`config.mk`:
```
export PLATFORM = ihp-sg13g2
export DESIGN_NAME = mem_arbiter_flat
export DESIGN_NICKNAME = d
export VERILOG_FILES = /design/src/rtl/mem_arbiter_if.sv /design/src/rtl/mem_arbiter.sv /design/src/flat_wrapper.sv
export SDC_FILE = /design/constraint.sdc
export NUM_CORES = 1
export LEC_CHECK = 0
export BUFFER_PORTS_ARGS = -buffer_cell sg13g2_buf_2
export CAP_MARGIN = 20
export CORE_AREA = 22 22 188 141
export DETAILED_ROUTE_END_ITERATION = 7
export DIE_AREA = 0 0 210 163
export PLACE_DENSITY = 0.8
export SKIP_LAST_GASP = 1
export SLEW_MARGIN = 10
export SYNTH_ARGS = -nofsm -noshare
export SYNTH_HDL_FRONTEND = slang
export SYNTH_SLANG_ARGS = --single-unit
```
`constraint.sdc`:
```
create_clock -name clk -period 0.83 [get_ports clk]
set_input_delay 0.166 -clock clk [delete_from_list [all_inputs] [get_ports clk]]
set_output_delay 0.166 -clock clk [all_outputs]
set_load 0.02 [all_outputs]
```
`src/rtl/mem_arbiter_if.sv`:
```
// Bundles the instruction port, data port and SRAM port of the unified-memory arbiter.
interface mem_arbiter_if;
  localparam int unsigned ADDR_W = 32;
  localparam int unsigned DATA_W = 32;
  localparam int unsigned BE_W   = 4;

  logic              i_req;
  logic [ADDR_W-1:0] i_addr;
  logic              i_gnt;
  logic              i_rvalid;
  logic [DATA_W-1:0] i_rd_data;

  logic              d_req;
  logic [ADDR_W-1:0] d_addr;
  logic [BE_W-1:0]   d_we;
  logic [DATA_W-1:0] d_wr_data;
  logic              d_gnt;
  logic              d_rvalid;
  logic [DATA_W-1:0] d_rd_data;

  logic              m_en;
  logic [ADDR_W-1:0] m_addr;
  logic [BE_W-1:0]   m_we;
  logic [DATA_W-1:0] m_wr_data;
  logic [DATA_W-1:0] m_rd_data;

  // Arbiter side
  modport slave (
    input  i_req, i_addr, d_req, d_addr, d_we, d_wr_data, m_rd_data,
    output i_gnt, i_rvalid, i_rd_data, d_gnt, d_rvalid, d_rd_data,
    output m_en, m_addr, m_we, m_wr_data
  );

  // Requester and SRAM side
  modport master (
    output i_req, i_addr, d_req, d_addr, d_we, d_wr_data, m_rd_data,
    input  i_gnt, i_rvalid, i_rd_data, d_gnt, d_rvalid, d_rd_data,
    input  m_en, m_addr, m_we, m_wr_data
  );
endinterface

```
`src/rtl/mem_arbiter.sv`:
```
// Shares one single-port SRAM between instruction fetch and data access; data wins
// unless the fetch has waited MAX_WAIT cycles. Read data returns one cycle after grant.
module mem_arbiter #(
  parameter int unsigned MAX_WAIT    = 3,
  parameter logic [31:0] RESET_INSTR = 32'h0000_0013
) (
  input logic          clk,
  input logic          rst,
  mem_arbiter_if.slave bus
);
  localparam int unsigned CNT_W  = $clog2(MAX_WAIT + 1);
  localparam int unsigned DATA_W = 32;
  localparam int unsigned ADDR_W = 32;
  localparam int unsigned BE_W   = 4;

  typedef enum logic [1:0] {IDLE, RD_I, RD_D} state_t;

  state_t             state;
  state_t             state_nxt;
  logic [CNT_W-1:0]   starve_cnt;
  logic               inst_prio;
  logic               i_gnt_c;
  logic               d_gnt_c;
  logic               i_rvalid_c;
  logic               d_rvalid_c;
  logic [DATA_W-1:0]  i_rd_data_c;
  logic [DATA_W-1:0]  d_rd_data_c;
  logic [DATA_W-1:0]  i_hold;
  logic [DATA_W-1:0]  d_hold;

  // Winner selection; reset masks every grant
  always_comb begin
    inst_prio = (starve_cnt == CNT_W'(MAX_WAIT));
    d_gnt_c   = !rst && bus.d_req && (!bus.i_req || !inst_prio);
    i_gnt_c   = !rst && bus.i_req && !d_gnt_c;
  end

  // Pending-response state register
  always_ff @(posedge clk) begin
    if (rst) state <= IDLE;
    else     state <= state_nxt;
  end

  // Next pending state and response steering
  always_comb begin
    state_nxt   = IDLE;
    i_rvalid_c  = 1'b0;
    d_rvalid_c  = 1'b0;
    i_rd_data_c = i_hold;
    d_rd_data_c = d_hold;
    if (i_gnt_c)                                state_nxt = RD_I;
    else if (d_gnt_c && bus.d_we == BE_W'(0))   state_nxt = RD_D;
    if (!rst) begin
      case (state)
        RD_I: begin
          i_rvalid_c  = 1'b1;
          i_rd_data_c = bus.m_rd_data;
        end
        RD_D: begin
          d_rvalid_c  = 1'b1;
          d_rd_data_c = bus.m_rd_data;
        end
        default: ;
      endcase
    end
  end

  // Consecutive denied-fetch counter, saturating at MAX_WAIT
  always_ff @(posedge clk) begin
    if (rst)                           starve_cnt <= '0;
    else if (!bus.i_req || i_gnt_c)    starve_cnt <= '0;
    else if (!inst_prio)               starve_cnt <= starve_cnt + CNT_W'(1);
  end

  // Hold registers keep the last response for stalled requesters
  always_ff @(posedge clk) begin
    if (rst) begin
      i_hold <= RESET_INSTR;
      d_hold <= '0;
    end else begin
      if (state == RD_I) i_hold <= bus.m_rd_data;
      if (state == RD_D) d_hold <= bus.m_rd_data;
    end
  end

  assign bus.i_gnt     = i_gnt_c;
  assign bus.d_gnt     = d_gnt_c;
  assign bus.i_rvalid  = i_rvalid_c;
  assign bus.d_rvalid  = d_rvalid_c;
  assign bus.i_rd_data = i_rd_data_c;
  assign bus.d_rd_data = d_rd_data_c;

  assign bus.m_en      = i_gnt_c | d_gnt_c;
  assign bus.m_addr    = i_gnt_c ? bus.i_addr : (d_gnt_c ? bus.d_addr : ADDR_W'(0));
  assign bus.m_we      = d_gnt_c ? bus.d_we : BE_W'(0);
  assign bus.m_wr_data = bus.d_wr_data;
endmodule

```
`src/flat_wrapper.sv`:
```
// flat-port wrapper written by rule: the top's interface ports become plain ports
module mem_arbiter_flat 
#(
  parameter int unsigned MAX_WAIT    = 3,
  parameter logic [31:0] RESET_INSTR = 32'h0000_0013
)
  (clk, rst, bus_i_req, bus_i_addr, bus_d_req, bus_d_addr, bus_d_we, bus_d_wr_data, bus_m_rd_data, bus_i_gnt, bus_i_rvalid, bus_i_rd_data, bus_d_gnt, bus_d_rvalid, bus_d_rd_data, bus_m_en, bus_m_addr, bus_m_we, bus_m_wr_data);
  mem_arbiter_if bus_i ();
  input logic clk;
  input logic rst;
  input wire logic [$bits(bus_i.i_req)-1:0] bus_i_req;
  input wire logic [$bits(bus_i.i_addr)-1:0] bus_i_addr;
  input wire logic [$bits(bus_i.d_req)-1:0] bus_d_req;
  input wire logic [$bits(bus_i.d_addr)-1:0] bus_d_addr;
  input wire logic [$bits(bus_i.d_we)-1:0] bus_d_we;
  input wire logic [$bits(bus_i.d_wr_data)-1:0] bus_d_wr_data;
  input wire logic [$bits(bus_i.m_rd_data)-1:0] bus_m_rd_data;
  output wire logic [$bits(bus_i.i_gnt)-1:0] bus_i_gnt;
  output wire logic [$bits(bus_i.i_rvalid)-1:0] bus_i_rvalid;
  output wire logic [$bits(bus_i.i_rd_data)-1:0] bus_i_rd_data;
  output wire logic [$bits(bus_i.d_gnt)-1:0] bus_d_gnt;
  output wire logic [$bits(bus_i.d_rvalid)-1:0] bus_d_rvalid;
  output wire logic [$bits(bus_i.d_rd_data)-1:0] bus_d_rd_data;
  output wire logic [$bits(bus_i.m_en)-1:0] bus_m_en;
  output wire logic [$bits(bus_i.m_addr)-1:0] bus_m_addr;
  output wire logic [$bits(bus_i.m_we)-1:0] bus_m_we;
  output wire logic [$bits(bus_i.m_wr_data)-1:0] bus_m_wr_data;
  assign bus_i.i_req = bus_i_req;
  assign bus_i.i_addr = bus_i_addr;
  assign bus_i.d_req = bus_d_req;
  assign bus_i.d_addr = bus_d_addr;
  assign bus_i.d_we = bus_d_we;
  assign bus_i.d_wr_data = bus_d_wr_data;
  assign bus_i.m_rd_data = bus_m_rd_data;
  assign bus_i_gnt = bus_i.i_gnt;
  assign bus_i_rvalid = bus_i.i_rvalid;
  assign bus_i_rd_data = bus_i.i_rd_data;
  assign bus_d_gnt = bus_i.d_gnt;
  assign bus_d_rvalid = bus_i.d_rvalid;
  assign bus_d_rd_data = bus_i.d_rd_data;
  assign bus_m_en = bus_i.m_en;
  assign bus_m_addr = bus_i.m_addr;
  assign bus_m_we = bus_i.m_we;
  assign bus_m_wr_data = bus_i.m_wr_data;
  mem_arbiter #(.MAX_WAIT(MAX_WAIT), .RESET_INSTR(RESET_INSTR)) u_core (.clk(clk), .rst(rst), .bus(bus_i));
endmodule
```
==> impl_metrics.ini, run 1 <==
[min_path]
min-delay-start = bus_m_rd_data[16]
hp-class = in2reg
hold_depth = 3
min_to = u_core.i_hold[16]$_SDFF_PP0_

[sta]
drv_slew = 0
hold_viol = 0
max_slew.worst_pin.slew_ns = 0.172
fin_skew_ns = 0.00602
timing.final.ws_setup_ns = -0.553
whs_ns = 0.0667
fin_crit_ns = 1.38
fmax_ghz = 0.723
drv_fanout = 1
period_share_pct = 167
rsz0062_at_grt = yes
finalSetupViolations = 168
maxSlewHeadroom_pct = 93.2

[yosys]
synth_top_cell_area_share_pct = 41.0
yosys-top-cells-count = dfrbpq_1, mux2_1, inv_1, nor3_1, a21o_1
synthFlopType = dfrbpq_1
syn_avg_cell_area_sq_um = 15.7
synth_most_common_cell = dfrbpq_1
ys_seq_elements = 68
yosys_warnings = 1
ys_seq_area_share_pct = 41.0
syn_area_sq_mm = 0.00812
synth_cell_type_count = 23
synth_area_leaders = dfrbpq_1, mux2_1, a21o_1
synthCells = 517
synth_area_leader_cell = dfrbpq_1

[global_routing]
grt_max_degree = 17
antenna_found_initial = 0
grt_pass1_vias = 4716
grt_usage_pct = 9.03
grt.overflow.total = 0
grt_pass1_wl_um = 34300

[layout]
layout-drive-gt1-share_pct = 46.6
layout.area.seq_sq_mm = 0.00334
n_antenna_cell = 0
area_growth_syn_to_layout_pct = 70.8
nFillCells = 823
layout.nets = 976
final_core_util_pct = 71.5
multiInputGateArea_sq_mm = 0.00384

[job]
maxCapViolations = 0

[detailed_routing]
via_per_inst = 5.30
drt_iter0_markers = 298
drt.antenna.violating_nets = 0
wl_metal2_um = 13600
drcViolationCount = 0
via_count = 4505
dr_wl_metal3_um = 10100
routed_wl_um = 24900
drt-pass1-iter-count = 4
wire_per_inst_um = 29.3
wl_metal4_um = 1110

[power]
total_power_mw = 10.0
peakVddDrop_mv = 13.1
pwr_density_cell_mw_per_mm2 = 721
leakage_nw = 527

[placed_design]
hpwlAfterDp_um = 17600
portBuffers = 208
gp_congestion = 0.612

[setup_path]
cp-start-kind = flop
path_class = reg2out
crit_slowest_cell = dfrbpq_2
r2r-end = u_core.d_hold[18]$_SDFF_PP0_
cp_data_required_time_ns = 0.66
max_stage_delay_ns = 0.19
critPathMaxFanout = 7
r2r_setup_slack_ns = -0.20
path_cells = nand2b_1 -> nor2_2 -> buf_8 -> buf_2 -> mux2_2 -> buf_4
r2r_start = u_core.state[0]$_SDFF_PP0_
endpoint_kind = output port
worstPathArrival_ns = 1.22
ff2ff_path_depth = 7

[clock_network]
clock_sinks = 68
path_clk_slew_ns = 0.03
tritoncts.num_buffers = 17
cts_tree = built
cts_max_path_buffers = 2
cts.root.buffer_cell = buf_8
ctsHoldBuffers = 0
clk_latency_ns = 0.30
htree_levels = 4

[run_status]
violations = fanout limit, setup timing
status = finished, violations left

[die]
die_w_um = 210
die_area_sq_mm = 0.0342
taps = 0
start_util_pct = 41.9
chipHeight_um = 163
placementRows = 31
design.core.area_sq_mm = 0.0194
io_pins = 273
critical path: cells and delay by family, from the launching register on:
family / cells / cell delay (ns)
buffers and inverters: 3 / 0.32
DFF: 1 / 0.19
and+or+nand+nor: 2 / 0.24
muxes: 1 / 0.18
worst max path at each step:
stage / from / end
4_1_cts: u_core.state[1]$_SDFF_PP0_ / bus_i_rd_data[7]
6_report: u_core.state[1]$_SDFF_PP0_ / bus_i_rd_data[30]
5_1_grt: u_core.state[1]$_SDFF_PP0_ / bus_i_rd_data[13]
3_5_place_dp: bus_i_req / bus_m_addr[1]
3_3_place_gp: bus_i_req / bus_m_addr[1]
2_1_floorplan: u_core.state[1]$_SDFF_PP0_ / bus_i_rd_data[0]
report_power, final:
| part | switching [mW] | internal, mW |
|---|---|---|
| combinational | 0.595 | 0.754 |
| sequential | 0.0226 | 4.50 |
| clock | 1.20 | 2.92 |
| total | 1.82 | 8.18 |
layout by cell type, fill, tap and decap left out, types with 2 or more instances in the layout:
| master | netlist | final |
|---|---|---|
| dfrbpq_1 | 68 | 65 |
| a21o_1 | 64 | 64 |
| buf_16 | 1 | 27 |
| inv_1 | 66 | 78 |
| buf_8 | 14 | 125 |
| mux2_2 | 0 | 64 |
| mux2_1 | 67 | 3 |
| tiehi | 1 | 68 |
| nor2_2 | 3 | 3 |
| nand2_1 | 59 | 58 |
| nor3_2 | 0 | 21 |
| buf_4 | 7 | 13 |
| nor2b_2 | 0 | 2 |
| buf_2 | 12 | 130 |
| and2_2 | 0 | 4 |
| or2_1 | 3 | 3 |
| dfrbpq_2 | 0 | 3 |
| nor3_1 | 66 | 45 |
| nand2b_1 | 3 | 3 |
| a21oi_1 | 31 | 31 |
| buf_1 | 40 | 33 |
state kept, by name (all words and copies together), names as in the netlist:
name / flops
u_core.state: 2
u_core.d_hold: 32
u_core.i_hold: 32
u_core.starve_cnt: 2
through the flow:
stage	area, sq um	setup slack, ns	setup TNS (ns)	instances
2_1_floorplan	8830	-0.119	-9.15	584
3_3_place_gp	10800	-0.264	-30.80	802
3_5_place_dp	10800	-0.277	-32.80	802
4_1_cts	13500	-0.543	-58.09	845
5_1_grt	13900	-0.613	-69.03	850
6_report	13900	-0.553	-60.22	850
final cells by class:
type,instances,share of cell area [%]
clock buffer,17,5.40
timing repair buffer,311,36.3
tie,68,3.56
multi-input combinational,308,27.7
clock inverter,12,0.471
sequential,68,24.1
inverter,66,2.59
timing repair:
item / in CTS / in global routing
gates cloned: 0 / 0
gates resized for setup: 166 / 28
pin swaps: 11 / 8
setup buffers: 15 / 7
setup endpoints to repair: 168 / 168
cells by family after synthesis:
logic type,share of synthesized area [%]
simple gates,15.0
buf+inv,15.2
compound gates,13.8
flops,41.0
mux,15.0
other cells,0.0893
routing by layer:
metal	part of all wire, %	global-route usage, %
Metal5	0.12	0
Metal4	4.4	0.332
Metal3	41	13.9
Metal2	55	23.1
(Power assumes the default switching activity.)
==> inputs of run 2 (changes only) <==
- CTS_CLUSTER_SIZE: default -> 8
- SKIP_CTS_REPAIR_TIMING: default -> 1
==> run 2 against run 1 <==
  * Register-to-register slack barely moved
  * Critical path depth did not move
  * Maximum frequency rose by 0.25%
  * Largest cell class unchanged
  * Routed wire length fell by 5.6%
  * Worst hold slack improved by 0.0011 ns
  * Critical endpoint is now bus_d_rd_data[28]
  * Count of clock-buffer cells in the layout did not move
  * Clock power barely moved
  * Flip-flop and latch count did not move
  * Largest power group unchanged
  * Die area did not move
  * Final cell count fell by 0.35%
  * The run still ends with fanout limit, setup timing unresolved
==> impl_metrics.ini, run 2 (synthesized netlist as in run 1, its figures left out) <==
[sta]
max_slew.worst_pin.slew_ns = 0.197
tns_ns = -55.45
drv_slew = 0
fin_crit_ns = 1.38
drv_fanout = 1
fmax_ghz = 0.725
rsz0062_at_grt = yes
hold_viol = 0
maxSlewHeadroom_pct = 92.1
whs_ns = 0.0677
period_share_pct = 166
fin_skew_ns = 0.00579
timing.final.ws_setup_ns = -0.550
finalSetupViolations = 153

[global_routing]
grt_usage_pct = 8.12
grt_pass1_wl_um = 31000
grt_max_degree = 17
grt_pass1_vias = 4513
grt.overflow.total = 0
antenna_found_initial = 0

[die]
die_w_um = 210
io_pins = 273
taps = 0
placementRows = 31
start_util_pct = 41.9
design.core.area_sq_mm = 0.0194
chipHeight_um = 163
die_area_sq_mm = 0.0342

[power]
leakage_nw = 521
peakVddDrop_mv = 14.1
pwr_density_cell_mw_per_mm2 = 721

[layout]
nFillCells = 836
layout-drive-gt1-share_pct = 47.8
n_antenna_cell = 0
layout.nets = 973
multiInputGateArea_sq_mm = 0.00394
layout_commonest_cell = buf_2
area_growth_syn_to_layout_pct = 70.3
final_core_util_pct = 71.3
reg_top3 = u_core.d_hold: 32 flops, u_core.i_hold: 32 flops
final_cell_mix = buf_2, buf_8, inv_1
layout.area.seq_sq_mm = 0.00334

[setup_path]
crit_slowest_cell = mux2_2
cp-start-kind = flop
max_stage_delay_ns = 0.19
path_cells = nand2b_2 -> nor2_2 -> buf_8 -> buf_1 -> mux2_2 -> buf_4
cp_data_required_time_ns = 0.66
endpoint_kind = output port
worstPathArrival_ns = 1.21
critPathMaxFanout = 8
path_class = reg2out

[detailed_routing]
drt_iter0_markers = 171
via_count = 4364
via_per_inst = 5.15
wl_metal4_um = 833
drt.antenna.violating_nets = 0
wire_per_inst_um = 27.8
dr_wl_metal3_um = 9900
drcViolationCount = 0
drt-pass1-iter-count = 4
wl_metal2_um = 12800
routed_wl_um = 23500

[placed_design]
gp_congestion = 0.612
hpwlAfterDp_um = 17600
portBuffers = 208

[clock_network]
htree_levels = 4
tritoncts.num_buffers = 17
cts.root.buffer_cell = buf_8
cts_max_path_buffers = 2
clk_latency_ns = 0.30
clock_sinks = 68
cts_tree = built
path_clk_slew_ns = 0.03

[run_status]
violations = fanout limit, setup timing
status = finished, violations left

[min_path]
hp-class = in2reg

[job]
maxCapViolations = 0
-- run 2: cell count changes in the layout (fill, tap and decap cells not counted) --
cell,previous run,this run
buf_8,125,115
nor3_2,21,35
buf_4,13,19
buf_2,130,128
nand2b_1,3,2
nor3_1,45,31
buf_1,33,36
nand2b_2,1,2
-- run 2: per-stage QoR --
step                setup WS (ns)  total power, mW  std cells  cell area [sq um]
global route               -0.620             10.2        847              13800
finish                     -0.550             9.98        847              13800
CTS                        -0.562             9.67        831              11600
detailed placement         -0.277             5.53        802              10800
floorplan                  -0.119             5.15        584               8830
global placement           -0.264             5.51        802              10800
-- run 2: per-layer routing --
| metal | global-route usage [%] | part of all wire, % |
|---|---|---|
| Metal2 | 19.6 | 54 |
| Metal3 | 13.4 | 42 |
| Metal4 | 0.332 | 3.5 |
| Metal5 | 0 | 0 |
-- run 2: worst max-delay path, delay by kind of cell (launching register included) --
family                 cells  cell delay [ns]
buffers and inverters      3             0.31
muxes                      1             0.19
DFF                        1             0.18
and+or+nand+nor            2             0.24
-- run 2: worst paths after layout --
| check | from | to | slack, ns | cells past startpoint |
|---|---|---|---|---|
| worst max-delay path | u_core.state[0]$_SDFF_PP0_ | bus_d_rd_data[28] | -0.55 | 6 |
| worst min-delay path | bus_m_rd_data[16] | u_core.i_hold[16]$_SDFF_PP0_ | 0.07 | 3 |
| worst max register to register | u_core.state[0]$_SDFF_PP0_ | u_core.d_hold[29]$_SDFF_PP0_ | -0.19 | 7 |
| worst min register to register | u_core.i_hold[14]$_SDFF_PP0_ | u_core.i_hold[14]$_SDFF_PP0_ | 0.30 | 2 |
-- run 2: area by class of cell --
type | instances | area share (%)
multi-input combinational | 308 | 28.5
clock inverter | 12 | 0.472
clock buffer | 17 | 5.42
inverter | 66 | 2.60
timing repair buffer | 308 | 35.3
sequential | 68 | 24.1
tie | 68 | 3.57
-- run 2: power breakdown --
group	internal (mW)	total, mW	switching [mW]
clock network	2.92	4.13	1.20
logic	0.745	1.33	0.581
registers	4.50	4.52	0.0218
==> inputs of run 3 (changes only) <==
--- a/config.mk
+++ b/config.mk
@@ -15,5 +15,4 @@
 export SKIP_CTS_REPAIR_TIMING = 1
 export SKIP_LAST_GASP = 1
-export SLEW_MARGIN = 10
 export SYNTH_ARGS = -nofsm -noshare
 export SYNTH_HDL_FRONTEND = slang
==> constraint.sdc (replaced) <==
create_clock -name clk -period 0.83 [get_ports clk]
set_input_delay 0.166 -clock clk [delete_from_list [all_inputs] [get_ports clk]]
set_output_delay 0.166 -clock clk [all_outputs]
set_load 0.01 [all_outputs]
==> run 3 against run 2 <==
  * The run still ends with fanout limit, setup timing unresolved
  * Final area shrank 11%
  * Die area is the same
  * Sequential power is essentially flat
  * Flip-flop and latch count is the same
==> impl_metrics.ini, run 3 (synthesized netlist as in run 1, its figures left out) <==
[run_status]
status = finished, violations left
violations = fanout limit, setup timing

[power]
pwr-share-seq_pct = 47.1
total_power_mw = 9.61
leakage_nw = 559
p_int_mw = 7.95
switchingPower_mw = 1.66
p_clk_share_pct = 42.7
combPwrFrac_pct = 10.2
pwr_density_cell_mw_per_mm2 = 779
switching_share_pct = 17.3
peakVddDrop_mv = 12.0

[die]
placementRows = 31
die_w_um = 210
start_util_pct = 41.9
chipHeight_um = 163
design.core.area_sq_mm = 0.0194
die_area_sq_mm = 0.0342
taps = 0
io_pins = 273

[min_path]
min_to = u_core.i_hold[23]$_SDFF_PP0_
min-delay-start = bus_m_rd_data[23]
hold_depth = 3
hp-class = in2reg

[layout]
final_cells = 844
reg_top3 = u_core.d_hold: 32 flops, u_core.i_hold: 32 flops
layout_commonest_cell = buf_2
nFillCells = 955
layout-drive-gt1-share_pct = 37.2
final_cell_mix = buf_2, inv_1, tiehi
area_growth_syn_to_layout_pct = 51.8
n_antenna_cell = 0
layout.nets = 970

[job]
maxCapViolations = 0

[global_routing]
grt_pass1_wl_um = 31200
grt_pass1_vias = 4555
grt_usage_pct = 8.14
grt.overflow.total = 0
antenna_found_initial = 0
grt_max_degree = 17

[clock_network]
cts_tree = built
tritoncts.num_buffers = 17
path_clk_slew_ns = 0.03
cts_max_path_buffers = 2
cts.root.buffer_cell = buf_8
clock_sinks = 68
htree_levels = 4
clk_latency_ns = 0.30

[setup_path]
endpoint_kind = output port
worstPathArrival_ns = 1.16
cp_data_required_time_ns = 0.66
r2r_start = u_core.state[0]$_SDFF_PP0_
path_class = reg2out
path_cells = nand2b_1 -> nor2_2 -> buf_8 -> buf_2 -> mux2_1 -> buf_2
max_stage_delay_ns = 0.18
cpMostUsedCell = buf_2
r2r_setup_slack_ns = -0.12
critPathMaxFanout = 7
cp-start-kind = flop
r2r-end = u_core.d_hold[7]$_SDFF_PP0_
crit_slowest_cell = dfrbpq_2
ff2ff_path_depth = 6

[sta]
hold_viol = 0
fmax_ghz = 0.756
maxSlewHeadroom_pct = 93.2
timing.final.ws_setup_ns = -0.493
fin_crit_ns = 1.32
period_share_pct = 159
fin_skew_ns = 0.00621
finalSetupViolations = 159
rsz0062_at_grt = yes
drv_slew = 0
drv_fanout = 1
max_slew.worst_pin.slew_ns = 0.171

[detailed_routing]
drcViolationCount = 0
via_per_inst = 5.06
drt.antenna.violating_nets = 0
routed_wl_um = 21600
drt_iter0_markers = 209
drt-pass1-iter-count = 4
via_count = 4269
wire_per_inst_um = 25.6

[placed_design]
hpwlAfterDp_um = 17400
dp_slack_ns = -0.293
portBuffers = 208
dp.cells = 804
gp_congestion = 0.632
[run 3: metrics by stage]
stage          util [%]  area [sq um]  hold slack, ns  TNS [ns]
6_report           63.6         12300          0.0632    -50.82
5_1_grt            63.6         12300          0.0500    -59.49
4_1_cts            59.3         11500          0.0361    -56.59
3_5_place_dp       55.1         10700           0.288    -28.47
3_3_place_gp       55.0         10700           0.283    -26.25
2_1_floorplan         -          8680           0.237     -6.26
[run 3: how the worst max path moves through the flow]
| stage | slack (ns) | from | cells after the start | end |
|---|---|---|---|---|
| 2_1_floorplan | -0.09 | u_core.state[1]$_SDFF_PP0_ | 6 | bus_i_rd_data[12] |
| 3_3_place_gp | -0.21 | rst | 7 | bus_m_addr[19] |
| 3_5_place_dp | -0.29 | bus_i_req | 7 | bus_m_addr[19] |
| 4_1_cts | -0.59 | u_core.starve_cnt[0]$_SDFFE_PP0N_ | 6 | bus_m_addr[19] |
| 5_1_grt | -0.57 | u_core.state[0]$_SDFF_PP0_ | 6 | bus_d_rd_data[22] |
| 6_report | -0.49 | u_core.state[0]$_SDFF_PP0_ | 6 | bus_d_rd_data[15] |
[run 3: power by group through the flow]
stage	Clock, mW	Sequential [mW]	Combinational [mW]
4_1_cts	4.18	4.52	0.892
2_1_floorplan	0	4.55	0.479
3_5_place_dp	0	4.56	0.889
3_3_place_gp	0	4.56	0.878
6_report	4.10	4.52	0.980
5_1_grt	4.32	4.53	1.06
[run 3: area by class of cell]
cell class                      instances  area [sq um]  share of cell area [%]
Timing Repair Buffer                  305          3670                    29.8
Multi-Input combinational cell        308          3660                    29.7
Sequential cell                        68          3340                    27.1
Clock buffer                           17           749                    6.08
Tie cell                               68           494                    4.00
Inverter                               66           359                    2.91
Clock inverter                         12          65.3                   0.530
[run 3: layer usage]
layer | wire (um) | track usage, % | vias to the layer above | share of wire [%]
Metal5 | 3 | 0 | - | 0.014
Metal4 | 298 | 0.159 | 2 | 1.4
Metal3 | 10400 | 14.4 | 54 | 48
Metal2 | 10900 | 18.5 | 1906 | 50
Metal1 | - | - | 2307 | -
[run 3: worst max-delay path, delay by kind of cell, from the launching register on]
family | cells | cell delay (ns)
and+or+nand+nor | 2 | 0.22
buffers and inverters | 3 | 0.32
muxes | 1 | 0.15
DFF | 1 | 0.18
